**src/rtl/class_hvec_search.sv**
```systemverilog
// Class-hypervector search: buffers one query hypervector, sweeps every class ROM
// address and returns the class with the highest Hamming similarity.
module class_hvec_search #(
    parameter int DI_PARALLEL_W_BITS = 64,
    parameter int N_CLASSES          = 8,
    parameter int N_FRAMES           = 3,
    parameter int CID_W              = $clog2(N_CLASSES),
    parameter int FIX_W              = $clog2(N_FRAMES),
    parameter int SCORE_W            = $clog2(N_FRAMES*DI_PARALLEL_W_BITS+1)
) (
    input  logic                          clk,
    input  logic                          rst_n,
    input  logic                          q_valid,
    output logic                          q_ready,
    input  logic [DI_PARALLEL_W_BITS-1:0] q_frame,
    output logic [CID_W-1:0]              frame_id,
    output logic [FIX_W-1:0]              frame_index,
    input  logic [DI_PARALLEL_W_BITS-1:0] class_vec_in,
    output logic                          res_valid,
    input  logic                          res_ready,
    output logic [CID_W-1:0]              res_class,
    output logic [SCORE_W-1:0]            res_score,
    output logic                          busy
);

    typedef enum logic [1:0] {LOAD, SCAN, DONE} state_t;

    localparam logic [FIX_W-1:0] LAST_FIX = FIX_W'(N_FRAMES-1);
    localparam logic [CID_W-1:0] LAST_CID = CID_W'(N_CLASSES-1);

    state_t state, state_nxt;

    logic [DI_PARALLEL_W_BITS-1:0] qbuf [N_FRAMES];
    logic [DI_PARALLEL_W_BITS-1:0] match_vec;
    logic [FIX_W-1:0]              load_idx;
    logic [SCORE_W-1:0]            acc, best_score, sim, total, cand_score;
    logic [CID_W-1:0]              best_class, cand_class;
    logic                          q_accept, last_frame, last_class, take;

    // Similarity of the current address: popcount of matching bits.
    always_comb begin
        match_vec = ~(class_vec_in ^ qbuf[frame_index]);
        sim = '0;
        for (int i = 0; i < DI_PARALLEL_W_BITS; i++) begin
            sim = sim + SCORE_W'(match_vec[i]);
        end
    end

    assign total      = acc + sim;
    assign last_frame = (frame_index == LAST_FIX);
    assign last_class = (frame_id == LAST_CID);
    // Strict compare keeps the lowest index on ties; class 0 always seeds the best.
    assign take       = (total > best_score) || (frame_id == '0);
    assign cand_score = take ? total : best_score;
    assign cand_class = take ? frame_id : best_class;
    assign q_accept   = q_valid && q_ready;

    always_ff @(posedge clk or negedge rst_n) begin
        if (!rst_n) begin
            state <= LOAD;
        end else begin
            state <= state_nxt;
        end
    end

    always_comb begin
        state_nxt = state;
        q_ready   = 1'b0;
        res_valid = 1'b0;
        busy      = 1'b0;
        case (state)
            LOAD: begin
                q_ready = 1'b1;
                if (q_valid && load_idx == LAST_FIX) begin
                    state_nxt = SCAN;
                end
            end
            SCAN: begin
                busy = 1'b1;
                if (last_frame && last_class) begin
                    state_nxt = DONE;
                end
            end
            DONE: begin
                busy      = 1'b1;
                res_valid = 1'b1;
                if (res_ready) begin
                    state_nxt = LOAD;
                end
            end
            default: state_nxt = LOAD;
        endcase
    end

    // The query buffer is deliberately left out of reset.
    always_ff @(posedge clk) begin
        if (q_accept) begin
            qbuf[load_idx] <= q_frame;
        end
    end

    always_ff @(posedge clk or negedge rst_n) begin
        if (!rst_n) begin
            load_idx    <= '0;
            frame_id    <= '0;
            frame_index <= '0;
            acc         <= '0;
            best_score  <= '0;
            best_class  <= '0;
            res_class   <= '0;
            res_score   <= '0;
        end else begin
            case (state)
                LOAD: begin
                    if (q_accept) begin
                        if (load_idx == LAST_FIX) begin
                            load_idx    <= '0;
                            frame_id    <= '0;
                            frame_index <= '0;
                            acc         <= '0;
                            best_score  <= '0;
                            best_class  <= '0;
                        end else begin
                            load_idx <= load_idx + 1'b1;
                        end
                    end
                end
                SCAN: begin
                    if (!last_frame) begin
                        acc         <= total;
                        frame_index <= frame_index + 1'b1;
                    end else begin
                        acc         <= '0;
                        frame_index <= '0;
                        best_score  <= cand_score;
                        best_class  <= cand_class;
                        if (!last_class) begin
                            frame_id <= frame_id + 1'b1;
                        end else begin
                            frame_id  <= '0;
                            res_class <= cand_class;
                            res_score <= cand_score;
                        end
                    end
                end
                DONE: begin
                    frame_id    <= '0;
                    frame_index <= '0;
                end
                default: begin
                    frame_id    <= '0;
                    frame_index <= '0;
                end
            endcase
        end
    end

endmodule

```
**config.mk**
```make
export PLATFORM = asap7
export DESIGN_NAME = class_hvec_search
export DESIGN_NICKNAME = d
export VERILOG_FILES = /design/src/rtl/class_hvec_search.sv
export SDC_FILE = /design/constraint.sdc
export NUM_CORES = 1
export LEC_CHECK = 0
export ABC_AREA = 1
export BUFFER_PORTS_ARGS = -buffer_cell BUFx4_ASAP7_75t_R
export CAP_MARGIN = 10
export CORE_MARGIN = 3
export CORE_UTILIZATION = 60
export CORNER = TC
export DETAILED_ROUTE_END_ITERATION = 16
export GPL_ROUTABILITY_DRIVEN = 0
export PLACE_DENSITY = 0.83
export SETUP_SLACK_MARGIN = 5.0
export SYNTH_ARGS = -nofsm -noshare
export SYNTH_HDL_FRONTEND = slang
export SYNTH_SLANG_ARGS = --single-unit
```
**constraint.sdc**
```tcl
# times in ps, capacitances in fF
create_clock -name clk -period 1430 [get_ports clk]
set_clock_uncertainty 15 [all_clocks]
set_input_delay 286 -clock clk [delete_from_list [all_inputs] [get_ports clk]]
set_output_delay 286 -clock clk [all_outputs]
set_load 2 [all_outputs]
```
* Word level (Yosys, flattened, before mapping)
Memories as Yosys holds them, arrays and structs flattened. Index checks and enable logic that the tools add are counted.
Cells by class: add/sub/neg operators 67, multipliers 0, divide/modulo/power cells 0, $lt $le $gt $ge 1, eq/ne operators 11, shift-type cells 0, muxes and demuxes 29, bitwise gates (word level) 2, reduce and logical (&&, ||, !) cells 15
Operators by type and width (number):
- adder 8 x 1 -> 8 bit | 56
- NOT 64 bit | 1
- XOR 64 bit | 1
- 2-to-1 mux 8 bit | 5
- one-hot mux 8 bit (2 select lines) | 2
- 2-to-1 mux 3 bit | 6
- 2-to-1 mux 2 bit | 7
- != test 2 bit (second input constant) | 6
- one-hot mux 3 bit (2 select lines) | 2
- AND reduction 3 bit | 4
- adder 7 x 1 -> 8 bit | 1
- adder 8 bit | 1
- greater-than comparator 8 bit | 1
- adder 6 x 1 -> 7 bit | 1
- adder 5 x 1 -> 6 bit | 1
- equality test 2 bit (second input constant) | 3
- one-hot mux 2 bit (3 select lines) | 1
- adder 4 x 1 -> 5 bit | 1
- 2-to-1 mux 1 bit | 5
- adder 2 x 1 -> 2 bit (second input constant) | 2
- adder 3 x 1 -> 4 bit | 1
- one-hot mux 2 bit (2 select lines) | 1
- AND reduction 2 bit | 2
- AND reduction 4 bit | 1
- 11 further kinds | 13
Word-level totals: register bits 39, latch bits 0, memory bits (writable) 192, memory bits (read-only) 0, input port bits 132, logic and storage cells 135, memories kept 1
Memories:
- qbuf | words 3, bits a word 64, rd ports 1, clocked after Yosys merged registers in 0, write ports 1, line 33 | logic [DI_PARALLEL_W_BITS-1:0] qbuf [N_FRAMES];

* Logic depth before layout (Yosys ltp)
Gate-level depths: netlist of run 1. An unclocked memory read counts as a cell.
depth in word-level cells 72, depth in mapped cells 40, gate-level depth less buffers 36

* Worst setup path after synthesis of run 1
Ideal clock, no wire load.
kind input to register, start point input class_vec_in[1], end point register best_class[0], library setup time 28.3 ps, arrival time 1266.8 ps, slack 119.9 ps, stages on the path 29, buffers on the path 0, cell sequence XNOR2x2 > FAx1 > INVx1 > FAx1 > INVx1 > FAx1 > INVx1 > FAx1 > FAx1 > FAx1 > FAx1 > FAx1 > INVx1 > FAx1 > INVx1 > FAx1 > INVx1 > MAJx2 > MAJx2 > MAJx2 > AOI21x1 > NOR2x1 > INVx1 > OAI21x1 > AOI21x1 > OAI21x1 > NOR2x2 > AOI21x1 > OAI21x1
On the way: longest elaborated chain between the ends 71
RTL lines:
- start: declaration | line 18 | input logic [DI_PARALLEL_W_BITS-1:0] class_vec_in,
- XOR 64 bit | line 42 | match_vec = ~(class_vec_in ^ qbuf[frame_index]);
- NOT 64 bit | line 42
- adder 1 x 1 -> 2 bit | line 45 | sim = sim + SCORE_W'(match_vec[i]);
- adder 2 x 1 -> 3 bit | line 45
- adder 3 x 1 -> 4 bit | line 45
- adder 4 x 1 -> 5 bit | line 45
- adder 5 x 1 -> 6 bit | line 45
- adder 6 x 1 -> 7 bit | line 45
- adder 7 x 1 -> 8 bit | line 45
- adder 8 x 1 -> 8 bit (56 in series) | line 45
- adder 8 bit | line 49 | assign total = acc + sim;
- greater-than comparator 8 bit | line 53 | assign take = (total > best_score) || (frame_id == '0);
- logical OR 1 bit | line 53
- 2-to-1 mux 3 bit | line 55 | assign cand_class = take ? frame_id : best_class;
- 2-to-1 mux 3 bit | line 129 | if (!last_frame) begin
- one-hot mux 3 bit (2 select lines) | line 113 | case (state)
- end signal: assignment | line 136 | best_class <= cand_class;
- end: declaration | line 37 | logic [CID_W-1:0] best_class, cand_class;
Every way passes these cells. The select of a mux whose other input is x is not followed. A chain may end at the register's enable or synchronous reset.

* Worst setup path in the final report of run 1
start point register frame_index[1], end point register best_class[2]
On the way: longest elaborated chain between the ends 72, elaborated cells between the ends (all ways) 75, those cells by class 64 x add/sub; 1 x order compare; 2 x eq/ne; 3 x mux; 2 x bitwise; 2 x reduce/logical; 1 x memory
RTL lines:
- start: declaration | line 17 | output logic [FIX_W-1:0] frame_index,
- start signal: assignment | line 131 | frame_index <= frame_index + 1'b1;
- memory (3 x 64 bit)
- XOR 64 bit | line 42
- NOT 64 bit | line 42
- adder 1 x 1 -> 2 bit | line 45
- adder 2 x 1 -> 3 bit | line 45
- adder 3 x 1 -> 4 bit | line 45
- adder 4 x 1 -> 5 bit | line 45
- adder 5 x 1 -> 6 bit | line 45
- adder 6 x 1 -> 7 bit | line 45
- adder 7 x 1 -> 8 bit | line 45
- adder 8 x 1 -> 8 bit (56 in series) | line 45
- adder 8 bit | line 49
- greater-than comparator 8 bit | line 53
- logical OR 1 bit | line 53
- 2-to-1 mux 3 bit | line 55
- 2-to-1 mux 3 bit | line 129
- one-hot mux 3 bit (2 select lines) | line 113
Several ways; a longest one is shown, not always the timed one. The select of a mux whose other input is x is not followed.

==> impl_metrics.toml, run 1 <==
[synthesis]
synth.avg_cell_area_um2 = 0.133
ys_types = 34
post-synth-top-area-fraction = 0.303
synth_seq_area_share = 0.383
count_of_mapped_cells_out_of_synthesis = 1391
synth_area_um2 = 185
synth_top_cells_by_area = "DFFHQNx1_ASAP7_75t_R (30%), AO21x1_ASAP7_75t_R (16%), NOR2x1_ASAP7_75t_R (11%)"
synth.largest_area_cell = "DFFHQNx1_ASAP7_75t_R"
postSynthRegisterBits = 231
synth_warnings = 1

[route]
dr.pass1.iters = 4
route.detailed.drc = 0
detailed_router_s_first_iteration_violation_count = 283
drt-wirelength-per-cell_um = 2.27
totalWireLength_um = 3840
route.layer.m2.wl_um = 1330
m3WireLength_um = 1790
num_vias = 12009
antenna_left = 0
drt-vias-per-instance = 7.09
m4_wirelength_um = 449

[placement]
placedCellCount = 1641
placed_instance_area_um2 = 201
dp_hpwl_um = 2820
port_buffer_count = 150

[sta]
max_slew.worst_pin.slew_ps = 270
relSlewSlack = 0.158
fmax_mhz = 737
finalHoldViolCount = 0
setup_total_negative_slack_ps = 0
finalSetupViolations = 0
final_min_period_over_clock_period = 0.949
final.min_clock_period_ps = 1358
rsz0062_at_grt = "false"
finalMaxSlewViolations = 0

[die]
dieWidth_um = 23.5
initial_utilization = 0.611
design.portCount = 151
num_rows = 64
die_h_um = 23.5
design.die.area_um2 = 554
coreArea_um2 = 302

[clock_tree]
cts_tree = "built"
clock-root-buffer = "BUFx4_ASAP7_75t_R"
cts.sinks = 231
cts_inserted_buffers = 29
worstSkewPairLatency_ps = 102
cts_hold_buffers = 0
cts_max_path_buffers = 3
cts_max_level = 1
path_clk_slew_ps = 16

[grt]
via_count_of_the_first_global_routing_pass = 11392
largest_net_degree_at_the_start_of_global_routing = 130
grt_util_all_layers = 0.0822
grt_remaining_overflow = 0
first_pass_grt_wire_length_um = 6030

[setup_path]
worstPathBufferInverterCount = 7
startpoint_type = "flop"
setup.worst_path.class = "flop to flop"
cp_slowest_cell = "FAx1_ASAP7_75t_R"
cp.arrival_ps = 1420
crit_path_max_fo = 30
end_kind = "flop"
cpMostUsedCell = "FAx1_ASAP7_75t_R"
critical-path-max-stage-delay_ps = 100
worst_ep_required_time_ps = 1493
critPathTopFamily = "adder cells"

[final_layout]
fill_cells = 1561
layoutNonFillerInstCount = 1693
final_layout_size_suffix_gt1_frac = 0.213
layout-area-overhead-vs-synth_pct = 12.6
num_antenna_cells = 0
final_design_area_no_fill_um2 = 208
design.final.nets = 1734

[flow_run]
max_cap_violations = 0

[outcome]
status = "completed"

[min_path]
holdCritPathClass = "flop to flop"
## worst min-delay path, delay by kind of cell (launching register included)
kind            cells  cell delay [ps]
buf+inv             1               11
compound gates      1                8
flops               1               52
simple gates        1               12
## layout make-up
type	count	area, µm²	share of cell area
tie	39	1.71	0.00820
sequential	231	70.8	0.340
timing repair buffer	165	17.3	0.0830
multi-input combinational	946	102	0.489
clock inverter	3	0.219	0.00105
tap	128	3.73	0.0179
inverter	134	5.99	0.0288
clock buffer	47	6.47	0.0311
## cell usage after synthesis (all sizes together)
| master | number |
|---|---|
| TIEHI | 1 |
| OA211 | 1 |
| OAI21 | 103 |
| NAND2 | 38 |
| AOI21 | 37 |
| XOR2 | 30 |
| AO32 | 4 |
| OR3 | 4 |
| INV | 134 |
| BUF | 79 |
| FA | 56 |
| NOR2 | 238 |
| DFFASRHQN | 39 |
| AND3 | 7 |
| AO22 | 5 |
| MAJ | 3 |
| XNOR2 | 56 |
| OA21 | 4 |
| NOR3 | 1 |
| DFFHQN | 192 |
| NAND3 | 12 |
| OR2 | 1 |
| AO21 | 336 |
| AND2 | 10 |
## sequential cells by signal, indices dropped and copies added (netlist names)
register / count
acc: 8
best_class: 3
best_score: 8
frame_id: 3
frame_index: 2
load_idx: 2
qbuf: 192
res_class: 3
res_score: 8
state: 2
## path summary, 6_finish.rpt
path                                start       endpoint  slack (ps)  cells past startpoint
setup / recovery           frame_index[1]  best_class[2]          72                     32
hold / removal               res_score[5]   res_score[5]          55                      3
setup reg to reg           frame_index[1]  best_class[2]          72                     32
hold reg to reg              res_score[5]   res_score[5]          55                      3
max in group asynchronous           rst_n         acc[5]        1183                      1
min in group asynchronous           rst_n   res_class[1]         183                      1
## stage by stage
step | utilization | worst slack, ps | hold slack (ps)
floorplan | - | 120 | 53.8
global placement | 0.664 | -8.30 | 55.2
detailed placement | 0.664 | -29.9 | 54.8
CTS | 0.686 | 37.9 | 54.8
global route | 0.688 | 14.4 | 57.1
finish | 0.688 | 72.4 | 55.2
## cells by family after synthesis
group           count (synthesis)  synth area share
compound gates                490             0.257
xor+xnor                       86            0.0748
fa+ha+maj                      59            0.0640
buf+inv                       213            0.0652
flops                         231             0.383
other cells                     1          0.000237
simple gates                  311             0.156
## layout by cell type (no fill, tap or decap)
| cell | synthesis | routed |
|---|---|---|
| MAJx2_ASAP7_75t_R | 3 | 3 |
| NOR3x2_ASAP7_75t_R | 1 | 1 |
| AND2x2_ASAP7_75t_R | 10 | 10 |
| NAND3x1_ASAP7_75t_R | 10 | 10 |
| OAI21x1_ASAP7_75t_R | 103 | 103 |
| AO21x1_ASAP7_75t_R | 336 | 336 |
| OA211x2_ASAP7_75t_R | 1 | 1 |
| AOI21x1_ASAP7_75t_R | 37 | 37 |
| OR2x2_ASAP7_75t_R | 1 | 1 |
| AND3x1_ASAP7_75t_R | 7 | 7 |
| NOR2x1_ASAP7_75t_R | 235 | 235 |
| BUFx4_ASAP7_75t_R | 1 | 153 |
| INVx3_ASAP7_75t_R | 1 | 5 |
| NAND2x2_ASAP7_75t_R | 1 | 1 |
| NAND2x1_ASAP7_75t_R | 37 | 37 |
| DFFASRHQNx1_ASAP7_75t_R | 39 | 39 |
| INVx1_ASAP7_75t_R | 129 | 127 |
| BUFx3_ASAP7_75t_R | 1 | 9 |
| OA21x2_ASAP7_75t_R | 4 | 4 |
| NOR2x2_ASAP7_75t_R | 3 | 3 |
| BUFx4f_ASAP7_75t_R | 0 | 7 |
| TIEHIx1_ASAP7_75t_R | 1 | 39 |
| DFFHQNx1_ASAP7_75t_R | 192 | 192 |
| BUFx8_ASAP7_75t_R | 0 | 26 |
| NAND3x2_ASAP7_75t_R | 2 | 2 |
| AO32x1_ASAP7_75t_R | 4 | 4 |
| BUFx24_ASAP7_75t_R | 0 | 1 |
| XNOR2x2_ASAP7_75t_R | 56 | 56 |
| BUFx6f_ASAP7_75t_R | 1 | 5 |
| BUFx2_ASAP7_75t_R | 71 | 11 |
| FAx1_ASAP7_75t_R | 56 | 56 |
| AO22x1_ASAP7_75t_R | 5 | 5 |
| XOR2x1_ASAP7_75t_R | 1 | 1 |
| INVx2_ASAP7_75t_R | 4 | 5 |
| OR3x1_ASAP7_75t_R | 4 | 4 |
| XOR2x2_ASAP7_75t_R | 29 | 29 |
## routing by layer
metal / vias to the layer above / share of wire / track usage
M4: 149 / 0.12 / 0.0321
M6: 0 / 0 / 0
M2: 6541 / 0.35 / 0.179
M1: 4663 / - / -
M5: 0 / 0.071 / 0.0352
M3: 656 / 0.46 / 0.156
M7: - / 0 / 0
## timing repair
item	CTS	global route
endpoints found under the setup margin	0	20
setup buffers	0	1
resized for setup	0	1
Power of run 1 is not shown: default switching activity piles up to over one toggle a cycle in this logic, so the estimate is an artifact.
==> inputs of run 2 (changes only) <==
BUFFER_PORTS_ARGS = -buffer_cell BUFx3_ASAP7_75t_R   (was -buffer_cell BUFx4_ASAP7_75t_R)
PLACE_DENSITY = 0.79   (was 0.83)
==> impl_metrics.toml, run 2 (synthesis results as in run 1) <==
[grt]
largest_net_degree_at_the_start_of_global_routing = 133
first_pass_grt_wire_length_um = 5920
grt_remaining_overflow = 0
grt_util_all_layers = 0.0811
via_count_of_the_first_global_routing_pass = 11231

[clock_tree]
path_clk_slew_ps = 16
clock-root-buffer = "BUFx4_ASAP7_75t_R"
cts_max_path_buffers = 3
cts.sinks = 231
worstSkewPairLatency_ps = 100
cts_max_level = 1
cts_inserted_buffers = 28
cts_tree = "built"

[route]
antenna_left = 0
num_vias = 11882
drt-vias-per-instance = 7.01
drt-wirelength-per-cell_um = 2.24
detailed_router_s_first_iteration_violation_count = 253
route.detailed.drc = 0
totalWireLength_um = 3800
dr.pass1.iters = 4

[die]
num_rows = 64
dieWidth_um = 23.5
initial_utilization = 0.611
design.portCount = 151
die_h_um = 23.5
design.die.area_um2 = 554
coreArea_um2 = 302

[sta]
rsz0062_at_grt = "false"
setup_total_negative_slack_ps = 0
worst_slack_ps = 67.0
finalMaxSlewViolations = 57
relSlewSlack = -0.0988
max_slew.worst_pin.slew_ps = 352
final.min_clock_period_ps = 1363
finalSetupViolations = 0
finalHoldViolCount = 0
fmax_mhz = 734
final_min_period_over_clock_period = 0.953

[placement]
placed_instance_area_um2 = 199
dp_slack_ps = 2.73
dp_hpwl_um = 2750
port_buffer_count = 150
placedCellCount = 1640

[final_layout]
most_flops_register = "qbuf"
most-common-layout-cells = "AO21x1_ASAP7_75t_R (336), NOR2x1_ASAP7_75t_R (235), DFFHQNx1_ASAP7_75t_R (192), BUFx3_ASAP7_75t_R (159), INVx1_ASAP7_75t_R (127)"
final_design_area_no_fill_um2 = 207
design.final.nets = 1735
most_frequent_standard_cell_in_the_layout_excluding_fill_and_tap_cells = "AO21x1_ASAP7_75t_R"
layout-area-overhead-vs-synth_pct = 12.1
final_layout_size_suffix_gt1_frac = 0.214
layoutNonFillerInstCount = 1696
num_antenna_cells = 0
largest_reg_flops = 192

[setup_path]
startpoint_type = "flop"
worst_ep_required_time_ps = 1493
end_kind = "flop"
setup.worst_path.class = "flop to flop"
cp.arrival_ps = 1426
worstPathBufferInverterCount = 7
cp_slowest_cell = "FAx1_ASAP7_75t_R"
crit_path_max_fo = 69
critPathTopFamily = "adder cells"
cpMostUsedCell = "FAx1_ASAP7_75t_R"
number_of_cells_on_the_critical_path = 32
rr_worst_depth = 32
critical-path-max-stage-delay_ps = 87

[min_path]
holdCritPathClass = "flop to flop"
min_path_cells = 3

[flow_run]
max_cap_violations = 0

[outcome]
failing_checks = "max-slew violations"
status = "finished with violations"
[run 2: cell types whose count changed in the layout (fill, tap and decap cells not counted)]
cell	delta
BUFx2_ASAP7_75t_R	-3
BUFx24_ASAP7_75t_R	+1
BUFx6f_ASAP7_75t_R	-1
BUFx10_ASAP7_75t_R	+6
BUFx3_ASAP7_75t_R	+150
BUFx4_ASAP7_75t_R	-150
[run 2: final cells by class]
cell class | instances | area (µm²)
repair buffers | 167 | 15.8
multi-input cells | 946 | 102
flip-flops and latches | 231 | 70.8
tie cells | 39 | 1.71
well taps | 128 | 3.73
fillers | 1680 | 95.3
clock inverters | 3 | 0.219
inverters | 134 | 5.99
clock buffers | 48 | 7.07
[run 2: routing by layer]
metal  GRT usage  vias to the layer above  wire (µm)
M5        0.0337                        0        255
M2         0.180                     6439       1370
M3         0.149                      631       1690
M6             0                        0          0
M4        0.0361                      146        493
M1             -                     4666          -
M7             0                        -          0
[run 2: final timing paths]
path,slack (ps),endpoint,startpoint
worst min-delay path,55,res_score[4],res_score[4]
worst min register to register,55,res_score[4],res_score[4]
max in group asynchronous,1176,frame_index[1],rst_n
worst max register to register,67,best_class[1],frame_index[0]
min in group asynchronous,183,res_score[7],rst_n
worst max-delay path,67,best_class[1],frame_index[0]
[run 2: repair_timing]
| item | 4_1_cts | 5_1_grt |
|---|---|---|
| endpoints found under the setup margin | 0 | 8 |
| setup buffers | 0 | 3 |
| hold buffers | 0 | 0 |
| hold endpoints to repair | 0 | 0 |
| resized for setup | 0 | 1 |
[run 2: worst min-delay path, stage by stage, from the launching register on]
cell and delay (ps):
DFFASRHQNx1_ASAP7_75t_R 53, INVx1_ASAP7_75t_R 12, NOR2x1_ASAP7_75t_R 12, AOI21x1_ASAP7_75t_R 8
[run 2: stage by stage]
stage | hold slack, ps | util
after detailed placement | 55.3 | 0.657
final | 55.1 | 0.685
after global placement | 55.5 | 0.657
after floorplan | 53.8 | -
after CTS | 55.4 | 0.681
after global routing | 57.3 | 0.685
Power of run 2 is left out for the same reason.
==> inputs of run 3 (changes only) <==
CORE_UTILIZATION = 54   (was 60)
PLACE_DENSITY = 0.75   (was 0.79)
clock period = 1203 ps   (was 1430 ps; I/O delays follow)
==> impl_metrics.toml, run 3 (synthesis results as in run 1) <==
[sta]
fmax_mhz = 815
finalMaxSlewViolations = 7
finalHoldViolCount = 0
finalSetupViolations = 20
rsz0062_at_grt = "true"
worst_slack_ps = -24.3
final.hold.worst_slack_ps = 55.2
final_min_period_over_clock_period = 1.02
relSlewSlack = -0.00555
max_slew.worst_pin.slew_ps = 322
final.min_clock_period_ps = 1227

[route]
drt-vias-per-instance = 7.01
antenna_left = 0
drt-wirelength-per-cell_um = 2.27
detailed_router_s_first_iteration_violation_count = 240
dr.pass1.iters = 4
totalWireLength_um = 3990
num_vias = 12340
route.detailed.drc = 0

[final_layout]
most_frequent_standard_cell_in_the_layout_excluding_fill_and_tap_cells = "AO21x1_ASAP7_75t_R"
most_flops_register = "qbuf"
final_layout_size_suffix_gt1_frac = 0.244
final_core_util = 0.643
num_antenna_cells = 0
largest_reg_flops = 192
most-common-layout-cells = "AO21x1_ASAP7_75t_R (336), NOR2x1_ASAP7_75t_R (235), BUFx3_ASAP7_75t_R (197), DFFHQNx1_ASAP7_75t_R (192), INVx1_ASAP7_75t_R (125)"
layoutNonFillerInstCount = 1761
layout-area-overhead-vs-synth_pct = 16.0
design.final.nets = 1795

[grt]
first_pass_grt_wire_length_um = 6150
grt_util_all_layers = 0.0789
largest_net_degree_at_the_start_of_global_routing = 130
grt_remaining_overflow = 0
via_count_of_the_first_global_routing_pass = 11662

[min_path]
holdCritPathClass = "flop to flop"
min_delay_worst_endpoint = "res_score[4]"
hold_path_startpoint = "res_score[4]"
min_path_cells = 3

[setup_path]
cp_slowest_cell = "FAx1_ASAP7_75t_R"
cp.arrival_ps = 1289
worst_ep_required_time_ps = 1265
crit_path_max_fo = 7
critical-path-max-stage-delay_ps = 77
rrSetupSlack_ps = -24
worstReg2RegEnd = "best_score[0]"
rr_worst_depth = 36
startpoint_type = "flop"
worst_setup_path_startpoint = "frame_index[1]"
cpMostUsedCell = "FAx1_ASAP7_75t_R"
regToRegStartpoint = "frame_index[1]"
setup.worst_path.class = "flop to flop"
end_kind = "flop"

[clock_tree]
cts_inserted_buffers = 29
cts.sinks = 231
path_clk_slew_ps = 16
cts_max_path_buffers = 3
cts_tree = "built"
cts_max_level = 1
worstSkewPairLatency_ps = 102
clock-root-buffer = "BUFx4_ASAP7_75t_R"

[placement]
placedCellCount = 1689
port_buffer_count = 150
dp_hpwl_um = 2900

[die]
dieWidth_um = 24.5
die_h_um = 24.5
design.portCount = 151
num_rows = 67
design.die.area_um2 = 600
initial_utilization = 0.554
coreArea_um2 = 333

[outcome]
failing_checks = "max-slew violations, negative setup slack"
status = "finished with violations"

[flow_run]
max_cap_violations = 0
[run 3: cell type report]
| type | count | area (µm²) |
|---|---|---|
| inverter | 134 | 6.02 |
| multi-input combinational | 946 | 102 |
| tie | 39 | 1.71 |
| fill | 1827 | 119 |
| timing repair buffer | 226 | 22.7 |
| clock buffer | 50 | 7.22 |
| tap | 134 | 3.91 |
| sequential | 231 | 70.8 |
| clock inverter | 1 | 0.117 |
[run 3: worst max-delay path, delay by kind of cell, from the launching register on]
kind	cells	cell delay, ps
AO/OA/AOI/OAI	9	145
XOR/XNOR	1	41
adder cells (fa/ha/maj)	13	655
buffers and inverters	11	241
flip-flops	1	66
AND/OR/NAND/NOR	2	34
[run 3: worst max path at each step]
stage	slack [ps]	to	cells past startpoint
2_1_floorplan	-62	best_class[0]	29
3_3_place_gp	-97	res_score[0]	31
3_5_place_dp	-107	res_score[0]	31
4_1_cts	-31	best_score[5]	35
5_1_grt	-79	best_score[5]	36
6_report	-24	best_score[0]	36
[run 3: per-stage QoR]
step	instance area, µm²	TNS, ps	setup slack [ps]
after global placement	203	-1948	-97.2
final	214	-410	-24.3
after detailed placement	203	-2149	-107
after CTS	212	-524	-30.5
after global routing	214	-1500	-78.8
after floorplan	186	-1168	-61.7
[run 3: metal layers]
metal  global-route usage  wire length (µm)  up-vias
M1                      -                 -     4786
M3                  0.154              1850      644
M6                      0                 0        0
M4                 0.0302               452      150
M5                 0.0269               234        0
M2                  0.174              1450     6760
M7                      0                 0        -
[run 3: repair_timing]
item	4_1_cts	5_1_grt
setup buffers	9	6
pin swaps	19	28
setup endpoints to repair	20	22
cloned	2	3
hold buffers	0	0
resized for setup	8	13
Power of run 3 is left out for the same reason.
